## config.mk

```make
export PLATFORM = ihp-sg13g2
export DESIGN_NAME = light_monitor
export DESIGN_NICKNAME = d
export VERILOG_FILES = /design/src/rtl/light_pkg.sv /design/src/rtl/light_dir_checker.sv /design/src/rtl/light_monitor.sv
export SDC_FILE = /design/constraint.sdc
export NUM_CORES = 1
export LEC_CHECK = 0
export ABC_CLOCK_PERIOD_IN_PS = 1400
export BUFFER_PORTS_ARGS = -buffer_cell sg13g2_buf_2
export CORE_MARGIN = 35
export CORE_UTILIZATION = 40
export CTS_CLUSTER_SIZE = 7
export DETAILED_ROUTE_END_ITERATION = 10
export PLACE_DENSITY_LB_ADDON = 0.25
export SLEW_MARGIN = 0
export SYNTH_ARGS = -nofsm -noshare
export SYNTH_HDL_FRONTEND = slang
export SYNTH_SLANG_ARGS = --single-unit
```

## constraint.sdc

```tcl
create_clock -name clk -period 1.4 [get_ports clk]
set_clock_uncertainty 0.2 [all_clocks]
set_input_delay 0.21 -clock clk [delete_from_list [all_inputs] [get_ports clk]]
set_output_delay 0.21 -clock clk [all_outputs]
set_load 0.03 [all_outputs]
```

## src/rtl/light_pkg.sv

```systemverilog
// light_pkg: shared definitions for the light_monitor slice.
//   - Lamp color encodings (one-hot RED/YELLOW/GREEN, DARK = all off)
//   - Fault code enumeration reported on fault_code
//   - Monitor FSM state encoding
//   - Field width and bit positions of the two directions on the lights bus
package light_pkg;

    localparam int FIELD_W = 3;
    localparam int A_LSB   = 0;
    localparam int B_LSB   = FIELD_W;

    localparam logic [FIELD_W-1:0] DARK   = 3'h0;
    localparam logic [FIELD_W-1:0] RED    = 3'h1;
    localparam logic [FIELD_W-1:0] YELLOW = 3'h2;
    localparam logic [FIELD_W-1:0] GREEN  = 3'h4;

    typedef enum logic [2:0] {
        FC_NONE     = 3'd0,
        FC_ENC      = 3'd1,
        FC_CONFLICT = 3'd2,
        FC_SEQ      = 3'd3,
        FC_DWELL    = 3'd4,
        FC_STUCK    = 3'd5
    } fault_code_e;

    typedef enum logic {
        ST_NORMAL = 1'b0,
        ST_FAULT  = 1'b1
    } mon_state_e;

    // A direction is "moving" when it shows YELLOW or GREEN; two moving
    // directions at once is a conflict.
    function automatic logic is_moving(input logic [FIELD_W-1:0] f);
        return (f == YELLOW) || (f == GREEN);
    endfunction

endpackage

```

## src/rtl/light_dir_checker.sv

```systemverilog
// light_dir_checker: per-direction capture and rule checking.
// Registers one color field, keeps its previous value and the run length
// (dwell) of the current and previous colors, and flags encoding, sequence,
// dwell and stuck-color violations on the captured value.
// Optional feature: `LIGHT_MONITOR_STUCK_EN compiles in the stuck-color check;
// without it stuck_err is tied low.
// Ports:
//   clk, rst_n   - clock, asynchronous active-low reset
//   field        - raw color field from the lights bus
//   cur          - registered field (feeds the lamp path)
//   enc_err      - cur is neither one-hot nor DARK
//   seq_err      - illegal GREEN->RED, YELLOW->GREEN or RED->YELLOW step
//   dwell_err    - GREEN/YELLOW left before its minimum dwell
//   stuck_err    - a lit color has been held for MAX_DWELL samples
module light_dir_checker
    import light_pkg::*;
#(
    parameter int MIN_GREEN  = 8,
    parameter int MIN_YELLOW = 4,
    parameter int MAX_DWELL  = 1024
) (
    input  logic               clk,
    input  logic               rst_n,
    input  logic [FIELD_W-1:0] field,
    output logic [FIELD_W-1:0] cur,
    output logic               enc_err,
    output logic               seq_err,
    output logic               dwell_err,
    output logic               stuck_err
);

    localparam int              DW       = $clog2(MAX_DWELL + 1);
    localparam logic [DW-1:0]   DW_MAX   = DW'(MAX_DWELL);
    localparam logic [DW-1:0]   DW_MIN_G = DW'(MIN_GREEN);
    localparam logic [DW-1:0]   DW_MIN_Y = DW'(MIN_YELLOW);

    logic [FIELD_W-1:0] prev;
    logic [DW-1:0]      dwell;
    logic [DW-1:0]      prev_dwell;
    logic               changed;

    function automatic logic [DW-1:0] sat_inc(input logic [DW-1:0] v);
        return (v == DW_MAX) ? v : v + DW'(1);
    endfunction

    // Capture stage: prev_dwell holds the final run length of prev, which is
    // what the dwell rule needs in the cycle the color changes.
    always_ff @(posedge clk or negedge rst_n) begin
        if (!rst_n) begin
            cur        <= DARK;
            prev       <= DARK;
            dwell      <= '0;
            prev_dwell <= '0;
        end else begin
            cur        <= field;
            prev       <= cur;
            prev_dwell <= dwell;
            if (field != cur) begin
                dwell <= DW'(1);
            end else begin
                dwell <= sat_inc(dwell);
            end
        end
    end

    assign changed = (cur != prev);

    assign enc_err = !((cur == DARK) || (cur == RED) || (cur == YELLOW) || (cur == GREEN));

    assign seq_err = ((prev == GREEN)  && (cur == RED))    ||
                     ((prev == YELLOW) && (cur == GREEN))  ||
                     ((prev == RED)    && (cur == YELLOW));

    assign dwell_err = changed &&
                       (((prev == GREEN)  && (prev_dwell < DW_MIN_G)) ||
                        ((prev == YELLOW) && (prev_dwell < DW_MIN_Y)));

`ifdef LIGHT_MONITOR_STUCK_EN
    assign stuck_err = (dwell == DW_MAX) && (cur != DARK);
`else
    assign stuck_err = 1'b0;
`endif

endmodule

```

## src/rtl/light_monitor.sv

```systemverilog
// light_monitor: receive-side checker and lamp driver for the 6-bit lights
// bus. Forwards the captured colors to the lamps while the bus is legal; on
// any violation latches a fault code and flashes both directions RED/DARK
// until clr_fault is pulsed with a legal bus.
// Optional feature: `LIGHT_MONITOR_STUCK_EN enables the stuck-color check
// (fault code 5); otherwise MAX_DWELL only sizes the dwell counters.
// Ports:
//   clk, rst_n   - clock, asynchronous active-low reset
//   lights       - [2:0] direction A, [5:3] direction B color fields
//   clr_fault    - single-cycle request to leave the fault state
//   lamp_a/b     - registered lamp drive per direction
//   fault        - fault latched
//   fault_code   - 0 none, 1 ENC, 2 CONFLICT, 3 SEQ, 4 DWELL, 5 STUCK
module light_monitor
    import light_pkg::*;
#(
    parameter int MIN_GREEN  = 8,
    parameter int MIN_YELLOW = 4,
    parameter int MAX_DWELL  = 1024,
    parameter int FLASH_HALF = 16
) (
    input  logic                 clk,
    input  logic                 rst_n,
    input  logic [2*FIELD_W-1:0] lights,
    input  logic                 clr_fault,
    output logic [FIELD_W-1:0]   lamp_a,
    output logic [FIELD_W-1:0]   lamp_b,
    output logic                 fault,
    output logic [2:0]           fault_code
);

    localparam int            FW      = $clog2(2 * FLASH_HALF);
    localparam logic [FW-1:0] FL_LAST = FW'(2 * FLASH_HALF - 1);
    localparam logic [FW-1:0] FL_HALF = FW'(FLASH_HALF);

    logic [FIELD_W-1:0] cur_a, cur_b;
    logic               enc_a, seq_a, dwell_a, stuck_a;
    logic               enc_b, seq_b, dwell_b, stuck_b;
    logic               conflict;
    fault_code_e        viol;

    mon_state_e         state_q, state_d;
    fault_code_e        code_q, code_d;
    logic [FW-1:0]      flash_q, flash_d;
    logic [FIELD_W-1:0] lamp_a_q, lamp_a_d;
    logic [FIELD_W-1:0] lamp_b_q, lamp_b_d;

    function automatic logic [FW-1:0] flash_inc(input logic [FW-1:0] v);
        return (v == FL_LAST) ? '0 : v + FW'(1);
    endfunction

    function automatic logic [FIELD_W-1:0] flash_lamp(input logic [FW-1:0] v);
        return (v < FL_HALF) ? RED : DARK;
    endfunction

    light_dir_checker #(
        .MIN_GREEN (MIN_GREEN),
        .MIN_YELLOW(MIN_YELLOW),
        .MAX_DWELL (MAX_DWELL)
    ) u_dir_a (
        .clk      (clk),
        .rst_n    (rst_n),
        .field    (lights[A_LSB +: FIELD_W]),
        .cur      (cur_a),
        .enc_err  (enc_a),
        .seq_err  (seq_a),
        .dwell_err(dwell_a),
        .stuck_err(stuck_a)
    );

    light_dir_checker #(
        .MIN_GREEN (MIN_GREEN),
        .MIN_YELLOW(MIN_YELLOW),
        .MAX_DWELL (MAX_DWELL)
    ) u_dir_b (
        .clk      (clk),
        .rst_n    (rst_n),
        .field    (lights[B_LSB +: FIELD_W]),
        .cur      (cur_b),
        .enc_err  (enc_b),
        .seq_err  (seq_b),
        .dwell_err(dwell_b),
        .stuck_err(stuck_b)
    );

    // Check stage: both directions' flags from cur/prev, lowest code wins.
    assign conflict = is_moving(cur_a) && is_moving(cur_b);

    always_comb begin
        viol = FC_NONE;
        if (enc_a || enc_b) begin
            viol = FC_ENC;
        end else if (conflict) begin
            viol = FC_CONFLICT;
        end else if (seq_a || seq_b) begin
            viol = FC_SEQ;
        end else if (dwell_a || dwell_b) begin
            viol = FC_DWELL;
        end else if (stuck_a || stuck_b) begin
            viol = FC_STUCK;
        end
    end

    always_comb begin
        state_d  = state_q;
        code_d   = code_q;
        flash_d  = flash_q;
        lamp_a_d = cur_a;
        lamp_b_d = cur_b;
        case (state_q)
            ST_NORMAL: begin
                if (viol != FC_NONE) begin
                    state_d = ST_FAULT;
                    code_d  = viol;
                    flash_d = '0;
                end
            end
            ST_FAULT: begin
                if (clr_fault && (viol != FC_NONE)) begin
                    // A clear that coincides with a new violation re-arms
                    // the fault with the fresh code instead of leaving.
                    code_d  = viol;
                    flash_d = '0;
                end else if (clr_fault) begin
                    state_d = ST_NORMAL;
                    code_d  = FC_NONE;
                    flash_d = '0;
                end else begin
                    flash_d = flash_inc(flash_q);
                end
            end
            default: begin
                state_d = ST_NORMAL;
                code_d  = FC_NONE;
                flash_d = '0;
            end
        endcase
        // Lamps follow the counter value being registered so the first
        // faulted edge already drives RED.
        if (state_d == ST_FAULT) begin
            lamp_a_d = flash_lamp(flash_d);
            lamp_b_d = flash_lamp(flash_d);
        end
    end

    // Output stage
    always_ff @(posedge clk or negedge rst_n) begin
        if (!rst_n) begin
            state_q  <= ST_NORMAL;
            code_q   <= FC_NONE;
            flash_q  <= '0;
            lamp_a_q <= RED;
            lamp_b_q <= RED;
        end else begin
            state_q  <= state_d;
            code_q   <= code_d;
            flash_q  <= flash_d;
            lamp_a_q <= lamp_a_d;
            lamp_b_q <= lamp_b_d;
        end
    end

    assign lamp_a     = lamp_a_q;
    assign lamp_b     = lamp_b_q;
    assign fault      = (state_q == ST_FAULT);
    assign fault_code = code_q;

endmodule

```

# Yosys cells after proc, flatten, opt, wreduce, memory -nomap -nowiden
# Cells that the tools add are included.
# W data, S select, Z words.
# totals
register_bits,71
ram_bits,0
mem_bits_ro,0
in_bits,9
n_memories,0
latchBits,0
# classes
eq_ne,23
n_shift,0
bitwise_logic,1
div_mod_pow,0
n_addsub,3
n_mul,0
order_cmp,5
n_reduce_logical,37
mux,24
# op_table
operator,n
$mux W11,4
$mux W3,9
$add A11 B1 Y11 const B,2
$eq A11 B11 Y1 const B,2
$lt A11 B3 Y1 const B,2
$lt A11 B4 Y1 const B,2
$mux W5,4
$logic_or A1 B1 Y1,17
$logic_and A1 B1 Y1,14
$eq A3 B1 Y1 const B,4
$eq A3 B2 Y1 const B,4
$eq A3 B3 Y1 const B,4
$ne A3 B3 Y1,4
$pmux W5 S2,1
$logic_not A3 Y1,2
$pmux W3 S2,1
$add A5 B1 Y5 const B,1
$eq A5 B5 Y1 const B,1
$lt A5 B5 Y1 const B,1
$mux W1,4
$ne A2 B1 Y1 const B,2
$ne A3 B2 Y1 const B,1
$reduce_bool A3 Y1,1
$logic_not A1 Y1,2
4 further kinds,4

# Depth between registers and ports, before layout
# Gate-level depths: netlist (run 1).
# logic_depth
depth_word,16
ltp_mapped,8
ltp_nobuf,6

# Hierarchy
# A second synthesis (run 1) with hierarchy kept.
# hier_totals
cells_unflattened,273
hier_area_um2,5386.8
# modules_own_cells
module,instances,area_per_inst_um2,cells_each
light_dir_checker,2,2046.6,101
light_monitor,1,1293.6,71

# Worst setup path after synthesis (run 1)
# Ideal clock, no wire load.
# synth_path
kind,reg2reg
from,register u_dir_b.dwell[0]
to,register u_dir_b.dwell[10]
synth_period_minus_slack_ps,1315
setup_time_ps,130
n_path_buf,0
stages_incl_launch_ff,7
slack_ps,85
required_ps,1070
t_arrival_ps,985
cell_sequence,dfrbpq_1 -> and4_1 -> and2_1 -> and4_1 -> nand3_1 -> and2_1 -> nor3_1
# synth_between
elab_chain_len,3
word_cells_on_any_way,5
# synth_lines
element,line_no,rtl
start: declaration,light_dir_checker.sv:38,logic [DW-1:0] dwell;
start signal: assignment,light_dir_checker.sv:61,dwell <= sat_inc(dwell);
$add A11 B1 Y11,light_dir_checker.sv:43,return (v == DW_MAX) ? v : v + DW'(1);
$mux W11,light_dir_checker.sv:43,
$mux W11,light_dir_checker.sv:58,if (field != cur) begin
# Several ways; a longest one is shown, not always the timed one. The select of a mux whose other input is x is not followed.
# A chain may end at the register's enable or synchronous reset.

# Worst setup path in the final report (run 1)
# layout_path
from,register u_dir_b.cur[1]
to,register flash_q[2]
# layout_between
elab_chain_len,12
word_cells_on_any_way,29
# layout_lines
element,line_no,rtl
start: declaration,light_dir_checker.sv:25,"output logic [FIELD_W-1:0] cur,"
start signal: assignment,light_dir_checker.sv:55,cur <= field;
$eq A3 B1 Y1 or $eq A3 B3 Y1 (tied branches),n/a,
"$logic_and A1 B1 Y1, on equally long branches","light_dir_checker.sv:70, light_dir_checker.sv:71",
$logic_or A1 B1 Y1,light_dir_checker.sv:70,assign seq_err = ((prev == GREEN) && (cur == RED)) ||
$logic_or A1 B1 Y1,light_dir_checker.sv:71,((prev == YELLOW) && (cur == GREEN)) ||
$logic_or A1 B1 Y1,light_monitor.sv:95,end else if (seq_a || seq_b) begin
$mux W3,light_monitor.sv:95,
$mux W3,light_monitor.sv:93,end else if (conflict) begin
$mux W3 (*),light_monitor.sv:91,if (enc_a || enc_b) begin
$reduce_bool A3 Y1 (*),"light_monitor.sv:112, light_monitor.sv:119",
$logic_and A1 B1 Y1,light_monitor.sv:119,if (clr_fault && (viol != FC_NONE)) begin
$mux W5,light_monitor.sv:119,
$pmux W5 S2 (*),light_monitor.sv:110,case (state_q)
end signal: assignment,light_monitor.sv:157,flash_q <= flash_d;
end: declaration,light_monitor.sv:44,"logic [FW-1:0] flash_q, flash_d;"
# Every way passes the cells marked *; elsewhere a longest branch is shown, timed or not.

==> PnR_summary.wiki, run 1 <==
{| class="wikitable"
! Metric !! Value
|-
| Die height || roughly 180 µm
|-
| Leakage dissipation || approximately 0.43 µW
|-
| Power Internal || 3610 µW
|-
| Number of design rule violations left after detail routing || 0
|-
| Crit path time final || around 1.3 ns
|-
| Logic pwr share || a little over 5%
|-
| Cell at the root of the clock tree || sg13g2_buf_4
|-
| Top Ports || 19
|-
| Pins over their fanout limit || 1
|-
| Total wirelength of the detailed-routed design || between 7000 and 8000 µm
|-
| Worst-Skew Late Latency || roughly 0.33 ns
|-
| Remaining number of nets flagged by the antenna check after routing || 0
|-
| Clock tree from TritonCTS || done
|-
| Number of instances in the synthesized netlist || roughly 260
|-
| Setup TNS after final layout || 0 ns
|-
| Routing usage on Metal2 || between 7 and 8%
|-
| Most used routing layer in global routing || Metal2
|-
| Combined area of the multi-input logic cells || 0.00180 mm²
|-
| Leftover overflow at the end of global routing || 0
|-
| Tot GR Track Use || under 10%
|-
| Effective utilization at floorplan || a little over two fifths
|-
| Number of vias after detailed routing || between 2000 and 2500
|-
| CP Class || flip-flop to flip-flop
|-
| Net count of the mapped netlist || between 200 and 300
|-
| Startpoint class of the critical path || flip-flop
|-
| Ratio of cells with drive above 1 in the final layout || about a fifth
|-
| Commonest cells after routing, fill and taps aside || 60 x sg13g2_dfrbpq_1, 33 x sg13g2_nor2_1, 31 x sg13g2_buf_1, 29 x sg13g2_inv_1, 28 x sg13g2_buf_2
|-
| Metal3 wire len || roughly 3500 µm
|-
| Unrepaired setup endpoints after global routing || true
|-
| Run status || finished, violations left
|-
| Post-layout util || between 50% and 60%
|-
| Fmax || between 0.7 and 0.8 GHz
|-
| Transition time of the tightest slew-check pin || about 0.23 ns
|-
| Violated checks || fanout limit
|-
| Clock-pin slew of the registers on the worst-case setup and hold paths || around 0.03 ns
|-
| Metal4 routed WL || 109 µm
|-
| Critical Path, Cell by Cell || xnor2_1 > or4_2 > o21ai_1 > nor3_2 > buf_8 > and3_2 > a21o_1
|-
| Most common library cell in the layout ignoring fill and taps || sg13g2_dfrbpq_1
|-
| Power spent charging and discharging nets || between 600 and 700 µW
|-
| H-tree depth || 4
|-
| Port Buf Inserts || 18
|-
| Sequential share of power || 61.9%
|-
| First-pass GRT wire length || 12100 µm
|-
| Placement-stage worst setup slack || -0.00370 ns
|-
| Count of state elements after synthesis || 67
|-
| Wire length on Metal2 || about 4000 µm
|-
| Largest net degree at the start of global routing || 17
|-
| Clock Sink Count || 67
|-
| Slowest stage cell, crit path || sg13g2_dfrbpq_2
|-
| Area taken by flip-flops and latches || around 0.0033 mm²
|-
| Chip width || about 180 µm
|-
| Via count normalized by instance count || approximately 5.7
|-
| Per-cell routed wire length || 21.5 µm
|-
| Overall die area || about 0.034 mm²
|-
| Final setup fails || 0
|-
| Vias in the first global route || roughly 2100
|-
| Power per unit of standard cell area || 679 mW/mm²
|-
| Dominant cell type by area after synthesis || sg13g2_dfrbpq_1
|-
| Count of yosys warnings during synthesis || 1
|-
| GR Util Metal3 || 5.22%
|-
| Metal4 layer usage reported by global route || 0%
|-
| Reported max-cap violation count || 0
|-
| Max Transition Viols Final || 0
|-
| Layout Area Growth over Synthesis || 20.1%
|-
| Relative slew slack || about nine tenths
|-
| Maximum net fanout on the critical path || 8
|-
| Fin nets || 350
|-
| Min setup slack post-route || between 0.06 and 0.07 ns
|-
| Arrival time of the worst setup path || around 1.4 ns
|-
| Leading cell types by total area after synthesis || sg13g2_dfrbpq_1 62%, sg13g2_xnor2_1 6.1%, sg13g2_nor2_1 4.8%, sg13g2_xor2_1 3.3%, sg13g2_nand3_1 3.1%
|-
| Number of failing hold endpoints at the final stage || 0
|-
| Post-route cell area || ~0.0063 mm²
|-
| Filler Cells Inserted || 695
|-
| Num tapcells || 0
|-
| Post-synth top area share || between 60% and 70%
|-
| CP Capture Type || flip-flop
|-
| Number of standard-cell rows in the floorplan || 29
|-
| TritonCTS Buffers || 17
|-
| Detailed-routing iteration count for the pre-antenna-repair pass || 4
|-
| Routability congestion estimate || about 0.5
|-
| Initial antenna violation count || 0
|-
| Mapped Area || approximately 0.0053 mm²
|-
| Instance area at placement || between 0.005 and 0.006 mm²
|-
| Average size of a mapped cell || approximately 20 µm²
|-
| Longest Clk Path Bufs || 2
|-
| Net switching share of the total power || roughly 16%
|-
| DRC marker count from the first detailed-route iteration || 41
|-
| Required arrival time at the worst endpoint || around 1.4 ns
|-
| Antenna diode count || 0
|-
| Number of distinct library cells after synthesis || 30
|-
| Sequential area share after synthesis || a little over three fifths
|-
| IR Drop Worst-Case VDD || 0.00497 V
|-
| Clk pwr share || 33.1%
|-
| Final Cycle Share || 95.4%
|-
| Worst min-delay path class || flip-flop to flip-flop
|-
| CP peak stage delay || around 0.23 ns
|-
| Half-perimeter wire length after placement || approximately 5600 µm
|-
| Core Area || between 0.01 and 0.015 mm²
|}
[synth_stat cells]
| cell | n |
|---|---|
| sg13g2_or2_2 | 1 |
| sg13g2_or2_1 | 1 |
| sg13g2_a221oi_1 | 1 |
| sg13g2_nor3_2 | 1 |
| sg13g2_nor2b_1 | 8 |
| sg13g2_nor3_1 | 7 |
| sg13g2_or3_1 | 1 |
| sg13g2_o21ai_1 | 9 |
| sg13g2_buf_1 | 2 |
| sg13g2_a21o_1 | 6 |
| sg13g2_nand2_1 | 10 |
| sg13g2_nand2b_1 | 1 |
| sg13g2_and3_1 | 1 |
| sg13g2_a21oi_2 | 1 |
| sg13g2_xor2_1 | 12 |
| sg13g2_nor4_1 | 7 |
| sg13g2_mux2_1 | 2 |
| sg13g2_or4_2 | 1 |
| sg13g2_dfrbpq_1 | 67 |
| sg13g2_buf_4 | 1 |
| sg13g2_xnor2_1 | 22 |
| sg13g2_inv_1 | 16 |
| sg13g2_and2_1 | 3 |
| sg13g2_and4_1 | 4 |
| sg13g2_nand3_1 | 18 |
| sg13g2_buf_8 | 4 |
| sg13g2_a22oi_1 | 3 |
| sg13g2_a21oi_1 | 5 |
| sg13g2_nor2_1 | 35 |
| sg13g2_nand4_1 | 9 |
[worst max-delay path, delay by kind of cell (launching register included)]
family	cells	cell delay (ns)
and+or+nand+nor	3	0.40
xor gates and xnor gates	1	0.11
DFF	1	0.23
AOI/OAI and AO/OA	2	0.18
buffers and inverters	1	0.12
[per-layer routing]
metal,vias up,part of all wire (%)
Metal5,-,0
Metal2,892,53
Metal3,21,46
Metal4,0,1.4
Metal1,1105,-
[sequential cells by signal, summed over array words and instances (netlist names)]
signal,cells
u_dir_a.cur,3
flash_q,5
lamp_b,3
u_dir_b.prev_dwell,9
u_dir_a.dwell,11
u_dir_b.dwell,11
lamp_a,3
u_dir_a.prev_dwell,9
u_dir_b.prev,3
fault_code,3
fault,1
u_dir_b.cur,3
u_dir_a.prev,3
[path summary, 6_finish.rpt]
kind | slack (ns) | startpoint | end | cells past startpoint
max in group asynchronous | 0.34 | rst_n | u_dir_a.dwell[2] | 4
hold / removal | 0.02 | u_dir_b.dwell[10] | u_dir_b.prev_dwell[10] | 0
setup / recovery | 0.06 | u_dir_b.cur[1] | flash_q[2] | 7
setup reg to reg | 0.06 | u_dir_b.cur[1] | flash_q[2] | 7
min in group asynchronous | 0.30 | rst_n | u_dir_b.cur[2] | 2
hold reg to reg | 0.02 | u_dir_b.dwell[10] | u_dir_b.prev_dwell[10] | 0
[kinds of logic (layout without fill, tap and decap cells)]
logic type	Yosys count	after routing	share of synthesized area [%]
buffers and inverters	23	116	4.00
AOI/OAI and AO/OA	25	25	5.03
and+or+nand+nor	108	108	18.5
DFF	67	67	62.4
muxes	2	2	0.690
xor gates and xnor gates	34	34	9.38
[power groups by stage]
stage / Sequential, µW / Combinational, µW / Clock [µW]
final: 2650 / 217 / 1420
after global routing: 2660 / 240 / 1520
after CTS: 2650 / 214 / 1450
after detailed placement: 2670 / 199 / 0
after global placement: 2670 / 197 / 0
after floorplan: 2680 / 106 / 0
[stage by stage]
| stage | std cells | total power, µW | hold slack, ns |
|---|---|---|---|
| floorplan | 259 | 2790 | 0.00122 |
| CTS | 349 | 4310 | 0.0246 |
| finish | 352 | 4290 | 0.0238 |
| global route | 352 | 4420 | 0.0329 |
| global placement | 311 | 2870 | 0.0112 |
| detailed placement | 311 | 2870 | 0.0111 |
[timing repair]
action | 4_1_cts | 5_1_grt
endpoints found under the setup margin | 7 | 17
resized for setup | 4 | 14
pin swaps | 0 | 8
hold buffers | 8 | 0
setup buffers | 0 | 3
endpoints found under the hold margin | 17 | 0
[final cells by class]
type | instances | area share (%)
repair buffers | 70 | 10.6
clock buffers | 17 | 6.21
flip-flops and latches | 67 | 52.2
clock inverters | 13 | 1.12
multi-input cells | 169 | 28.5
inverters | 16 | 1.38
(Power assumes the default switching activity.)
==> run 2: changes to the inputs <==
Settings changed: RECOVER_POWER from default to 50.
==> run 2 against run 1 <==
- worst setup slack got worse by 0.023 ns
- via count fell by 0.15%
- total power decreased by 0.15%
- core utilization shrank 0.35 points
- routed wire length hardly changed
- largest power group unchanged
- register-to-register slack got worse by 0.02 ns
- final area down 0.69%
- largest cell class unchanged
- the flow still finishes with violations (fanout limit)
- first-iteration DRC count up 12%
- critical path depth unchanged
- worst hold slack about the same
- final cell count did not move
==> PnR_summary.wiki, run 2 (synthesized netlist as in run 1, its figures left out) <==
{| class="wikitable"
! Metric !! Value
|-
| Run status || finished, violations left
|-
| Violated checks || fanout limit
|-
| Power Total || about 4300 µW
|-
| Fmax || around 0.74 GHz
|-
| Reported max-cap violation count || 0
|-
| Commonest cells after routing, fill and taps aside || 61 x sg13g2_dfrbpq_1, 43 x sg13g2_buf_1, 33 x sg13g2_nor2_1, 29 x sg13g2_inv_1, 22 x sg13g2_xnor2_1
|-
| Number of standard-cell rows in the floorplan || 29
|-
| Max Transition Viols Final || 0
|-
| Overall die area || 0.0341 mm²
|-
| Num tapcells || 0
|-
| Routability congestion estimate || a little under 0.5
|-
| Hold WS || between 0.02 and 0.025 ns
|-
| Instance area at placement || around 0.0056 mm²
|-
| Die height || between 150 and 200 µm
|-
| Post-route cell area || roughly 0.0063 mm²
|-
| Metal4 layer usage reported by global route || 0%
|-
| Crit path time final || approximately 1.4 ns
|-
| Worst min-delay path class || flip-flop to flip-flop
|-
| Required arrival time at the worst endpoint || roughly 1.4 ns
|-
| H-tree depth || 4
|-
| Filler Cells Inserted || approximately 700
|-
| Cell at the root of the clock tree || sg13g2_buf_4
|-
| TritonCTS Buffers || 17
|-
| Total wirelength of the detailed-routed design || 7570 µm
|-
| Effective utilization at floorplan || 42.0%
|-
| Power per unit of standard cell area || ~700 mW/mm²
|-
| Largest registers || u_dir_a.dwell: 11 flops, u_dir_b.dwell: 11 flops
|-
| Leftover overflow at the end of global routing || 0
|-
| Final Instance Count excl. Fillers || 352
|-
| Half-perimeter wire length after placement || about 5600 µm
|-
| Largest net degree at the start of global routing || 17
|-
| Port Buf Inserts || 18
|-
| DRC marker count from the first detailed-route iteration || 46
|-
| Remaining number of nets flagged by the antenna check after routing || 0
|-
| Transition time of the tightest slew-check pin || between 0.2 and 0.25 ns
|-
| Min setup slack post-route || between 0.04 and 0.05 ns
|-
| Antenna diode count || 0
|-
| Maximum net fanout on the critical path || 7
|-
| Leakage dissipation || approximately 0.43 µW
|-
| Layout Area Growth over Synthesis || 19.2%
|-
| CP Class || flip-flop to flip-flop
|-
| Final setup fails || 0
|-
| Number of design rule violations left after detail routing || 0
|-
| Pins over their fanout limit || 1
|-
| Per-cell routed wire length || approximately 22 µm
|-
| Detailed-routing iteration count for the pre-antenna-repair pass || 4
|-
| Ratio of cells with drive above 1 in the final layout || about 15%
|-
| Top Ports || 19
|-
| Arrival time of the worst setup path || roughly 1.4 ns
|-
| Chip width || between 150 and 200 µm
|-
| Vias in the first global route || just over 2000
|-
| Routing usage on Metal2 || between 7 and 8%
|-
| Number of vias after detailed routing || between 2000 and 2500
|-
| CP Capture Type || flip-flop
|-
| Most used routing layer in global routing || Metal2
|-
| Startpoint class of the critical path || flip-flop
|-
| Tot GR Track Use || about 3.1%
|-
| Core Area || about 0.013 mm²
|-
| Via count normalized by instance count || roughly 5.7
|-
| IR Drop Worst-Case VDD || 0.00687 V
|-
| Fin nets || 350
|-
| Most common library cell in the layout ignoring fill and taps || sg13g2_dfrbpq_1
|-
| Unrepaired setup endpoints after global routing || true
|-
| Worst-Skew Late Latency || approximately 0.33 ns
|-
| Clock tree from TritonCTS || done
|-
| Clock Sink Count || 67
|-
| Clock-pin slew of the registers on the worst-case setup and hold paths || ~0.030 ns
|-
| Relative slew slack || between 90 and 100%
|-
| Longest Clk Path Bufs || 2
|-
| First-pass GRT wire length || 12100 µm
|-
| Placed cell count || approximately 310
|-
| Final Cycle Share || between 90 and 100%
|-
| GR Util Metal3 || ~5.2%
|-
| Initial antenna violation count || 0
|-
| Placement-stage worst setup slack || -0.00370 ns
|-
| Number of failing hold endpoints at the final stage || 0
|}
[run 2: what timing repair did]
action,4_1_cts,5_1_grt
setup endpoints to repair,7,17
hold buffers,8,0
gates resized for setup,4,14
pin swaps,0,8
hold endpoints to repair,17,0
setup buffers,0,3
[run 2: path summary, 6_finish.rpt]
check,startpoint,end,slack (ns),cells past startpoint
setup / recovery,u_dir_a.cur[2],flash_q[2],0.04,7
hold / removal,u_dir_b.dwell[10],u_dir_b.prev_dwell[10],0.02,0
setup reg to reg,u_dir_a.cur[2],flash_q[2],0.04,7
hold reg to reg,u_dir_b.dwell[10],u_dir_b.prev_dwell[10],0.02,0
max in group asynchronous,rst_n,u_dir_a.prev_dwell[4],0.13,4
min in group asynchronous,rst_n,u_dir_b.cur[2],0.37,2
[run 2: worst max-delay path, stage by stage (launching register included)]
cell,delay (ns)
sg13g2_dfrbpq_1,0.24
sg13g2_xnor2_1,0.12
sg13g2_or4_2,0.12
sg13g2_o21ai_1,0.07
sg13g2_nor3_2,0.13
sg13g2_buf_8,0.12
sg13g2_and3_2,0.15
sg13g2_a21o_1,0.11
[run 2: power by group]
part           total, µW  switching, µW  internal (µW)
sequential          2650           29.1           2620
combinational        210            114           96.0
clock               1420            533            887
[run 2: layer usage]
| metal | vias up | part of all wire, % | wire length (µm) |
|---|---|---|---|
| Metal1 | 1105 | - | - |
| Metal4 | 0 | 1.3 | 98 |
| Metal5 | - | 0 | 0 |
| Metal3 | 20 | 45 | 3430 |
| Metal2 | 890 | 53 | 4040 |
[run 2: area by class of cell]
cell class / instances / area, µm² / share of cell area, %
sequential: 67 / 3290 / 52.5
multi-input combinational: 169 / 1800 / 28.7
timing repair buffer: 70 / 630 / 10.0
clock buffer: 17 / 392 / 6.25
inverter: 16 / 87.1 / 1.39
clock inverter: 13 / 70.8 / 1.13
[run 2: stage by stage]
stage | setup TNS [ns] | utilization, %
2_1_floorplan | 0 | -
3_3_place_gp | 0 | 45.1
3_5_place_dp | -0.00557 | 45.1
4_1_cts | 0 | 49.9
5_1_grt | -0.107 | 50.1
6_report | 0 | 50.1
==> run 3: changes to the inputs <==
Settings changed: CTS_BUF_LIST from default to sg13g2_buf_4, SYNTH_HIERARCHICAL from default to 1.
==> run 3 against run 2 <==
- the run ends with fanout limit, setup timing unresolved
- non-clock buffer count is 14 higher
- critical path depth is 3 higher
- sequential share of layout area is 1.9 points lower
- clock power is 35% lower
- critical path type unchanged
- largest power group unchanged
==> PnR_summary.wiki, run 3 <==
{| class="wikitable"
! Metric !! Value
|-
| Run status || finished, violations left
|-
| Violated checks || fanout limit, setup timing
|-
| Detailed-routing iteration count for the pre-antenna-repair pass || 4
|-
| Post-synth top flop || sg13g2_dfrbpq_1
|-
| Reg-to-reg critical path endpoint || lamp_a[1]
|-
| Wire length on Metal2 || around 4400 µm
|-
| CP Capture Type || flip-flop
|-
| Ratio of cells with drive above 1 in the final layout || between 10% and 20%
|-
| Unrepaired setup endpoints after global routing || true
|-
| Number of failing hold endpoints at the final stage || 0
|-
| Layout Area Growth over Synthesis || 21.1%
|-
| Routability congestion estimate || about 0.49
|-
| CP Class || flip-flop to flip-flop
|-
| First-pass GRT wire length || approximately 13000 µm
|-
| TritonCTS Buffers || 17
|-
| Largest net degree at the start of global routing || 17
|-
| Total wirelength of the detailed-routed design || between 8000 and 9000 µm
|-
| Post-synth top area share || between 60% and 70%
|-
| Arrival time of the worst setup path || between 1.5 and 2 ns
|-
| Leftover overflow at the end of global routing || 0
|-
| Mapped Area || roughly 0.0054 mm²
|-
| Highest routed layer || Metal4
|-
| Core Area || about 0.013 mm²
|-
| Tot GR Track Use || 3.39%
|-
| Die height || between 150 and 200 µm
|-
| Maximum net fanout on the critical path || 6
|-
| Register-to-Register Setup Slack || -0.24 ns
|-
| Half-perimeter wire length after placement || 6060 µm
|-
| Top post-synthesis cells by count || 67 x sg13g2_dfrbpq_1, 23 x sg13g2_nor2_1, 19 x sg13g2_o21ai_1
|-
| Crit path time final || 1.64 ns
|-
| Clock tree from TritonCTS || done
|-
| Vias in the first global route || between 2000 and 2500
|-
| Cell at the root of the clock tree || sg13g2_buf_4
|-
| Worst min-delay path class || input pin to flip-flop
|-
| Number of distinct library cells after synthesis || 31
|-
| Dominant cell type by area after synthesis || sg13g2_dfrbpq_1
|-
| Chip width || between 150 and 200 µm
|-
| Final Cycle Share || 117%
|-
| Port Buf Inserts || 18
|-
| Metal3 wire len || ~3700 µm
|-
| Max Transition Viols Final || 0
|-
| Leakage dissipation || just over 0.4 µW
|-
| Effective utilization at floorplan || 42.5%
|-
| Top Ports || 19
|-
| Fin nets || about 380
|-
| Hold_sp || clr_fault
|-
| Endpoint of the worst hold-timing path || fault_code[0]
|-
| Number of vias after detailed routing || 2179
|-
| Fmax || between 0.6 and 0.7 GHz
|-
| Filler Cells Inserted || a little over 700
|-
| Average size of a mapped cell || ~20 µm²
|-
| Number of cells on the worst hold path || 4
|-
| Placement-stage worst setup slack || -0.228 ns
|-
| Overall die area || ~0.035 mm²
|-
| R2r worst-path depth || 10
|-
| Longest Clk Path Bufs || 2
|-
| Num tapcells || 0
|-
| Net count of the mapped netlist || 282
|-
| Critical R2R Launch || u_dir_a/prev[1]
|-
| Metal4 routed WL || approximately 140 µm
|-
| Required arrival time at the worst endpoint || ~1.4 ns
|-
| Number of design rule violations left after detail routing || 0
|-
| Worst-Skew Late Latency || approximately 0.28 ns
|-
| Largest registers || u_dir_a/dwell: 11 flops, u_dir_b/dwell: 11 flops
|-
| Power per unit of standard cell area || around 580 mW/mm²
|-
| Remaining number of nets flagged by the antenna check after routing || 0
|-
| Leading cell types by total area after synthesis || sg13g2_dfrbpq_1 61%, sg13g2_xor2_1 4.0%, sg13g2_nor4_1 3.6%, sg13g2_o21ai_1 3.2%, sg13g2_nor2_1 3.1%
|-
| Sequential area share after synthesis || between 60% and 70%
|-
| Number of instances in the synthesized netlist || 273
|-
| Count of yosys warnings during synthesis || 5
|-
| Clock Sink Count || 67
|-
| Startpoint class of the critical path || flip-flop
|-
| Most common library cell in the layout ignoring fill and taps || sg13g2_dfrbpq_1
|-
| H-tree depth || 4
|-
| Antenna diode count || 0
|-
| Commonest cells after routing, fill and taps aside || 59 x sg13g2_dfrbpq_1, 55 x sg13g2_buf_1, 31 x sg13g2_inv_1, 23 x sg13g2_nor2_1, 19 x sg13g2_o21ai_1
|-
| Transition time of the tightest slew-check pin || roughly 0.29 ns
|-
| DRC marker count from the first detailed-route iteration || 120
|-
| Via count normalized by instance count || between 5 and 6
|-
| Post-layout util || 51.4%
|-
| Most frequent cell after synthesis || sg13g2_dfrbpq_1
|-
| Per-cell routed wire length || 21.5 µm
|-
| Relative slew slack || roughly nine tenths
|-
| Setup TNS after final layout || -2.84 ns
|-
| Initial antenna violation count || 0
|-
| Number of standard-cell rows in the floorplan || 29
|-
| Clock-pin slew of the registers on the worst-case setup and hold paths || approximately 0.040 ns
|-
| Min setup slack post-route || -0.244 ns
|-
| IR Drop Worst-Case VDD || around 0.0052 V
|-
| Reported max-cap violation count || 0
|-
| Final setup fails || 14
|-
| Pins over their fanout limit || 1
|-
| Count of state elements after synthesis || 67
|}
## run 3: cell type report
type	count	area, µm²	area share (%)
clock buffer	17	247	3.78
clock inverter	15	81.6	1.25
inverter	17	94.3	1.45
multi-input combinational	181	2020	30.9
sequential	67	3300	50.6
tie	2	14.5	0.223
timing repair buffer	84	769	11.8
## run 3: power by group
group          internal, µW  switching (µW)
clock                   473             449
sequential             2620            22.6
combinational           105             129
total                  3200             600
## run 3: worst max-delay path by stage
stage	from	endpoint	slack (ns)	cells after the start
2_1_floorplan	u_dir_a/cur[1]	fault_code[1]	-0.17	8
6_report	u_dir_a/prev[1]	lamp_a[1]	-0.24	10
5_1_grt	u_dir_a/prev[1]	fault_code[0]	-0.28	10
4_1_cts	u_dir_b/prev[2]	fault_code[0]	-0.22	9
3_3_place_gp	u_dir_a/prev[1]	fault_code[1]	-0.19	8
3_5_place_dp	u_dir_b/prev[2]	fault_code[1]	-0.23	8
## run 3: logic make-up (layout without fill, tap and decap cells)
logic type | Yosys count | count (layout) | synth area share, %
and+or+nand+nor | 112 | 112 | 21.0
DFF | 67 | 67 | 60.9
AOI/OAI and AO/OA | 42 | 42 | 7.37
buffers and inverters | 23 | 133 | 2.86
xor gates and xnor gates | 22 | 22 | 5.93
muxes | 5 | 5 | 1.68
other | 2 | 2 | 0.269
## run 3: metal layers
metal / up-vias / GRT usage (%)
Metal1: 1218 / -
Metal2: 937 / 8.13
Metal4: 0 / 0
Metal3: 24 / 5.69
Metal5: - / 0
## run 3: metrics by stage
stage / total power [µW] / hold slack (ns) / std cells / area (µm²)
floorplan: 2780 / 0.0129 / 273 / 5400
global placement: 2880 / 0.0369 / 333 / 5910
detailed placement: 2880 / 0.0359 / 333 / 5910
CTS: 3830 / 0.00822 / 382 / 6530
global route: 3940 / 0.0371 / 383 / 6520
finish: 3800 / 0.0337 / 383 / 6520
## run 3: timing repair
action                                  in CTS  in global routing
resized for setup                           13                  7
endpoints found under the hold margin       12                  0
setup buffers                                8                  2
pin swaps                                   13                 13
endpoints found under the setup margin      15                 15
hold buffers                                 9                  0
## run 3: worst max-delay path, stage by stage, from the launching register on
cell and delay, ns:
sg13g2_dfrbpq_2 0.20, sg13g2_buf_8 0.08, sg13g2_buf_8 0.07, sg13g2_and2_1 0.07, sg13g2_a22oi_1 0.09, sg13g2_o21ai_1 0.13
sg13g2_or4_1 0.26, sg13g2_buf_1 0.09, sg13g2_nor3_2 0.15, sg13g2_buf_8 0.13, sg13g2_and2_1 0.08
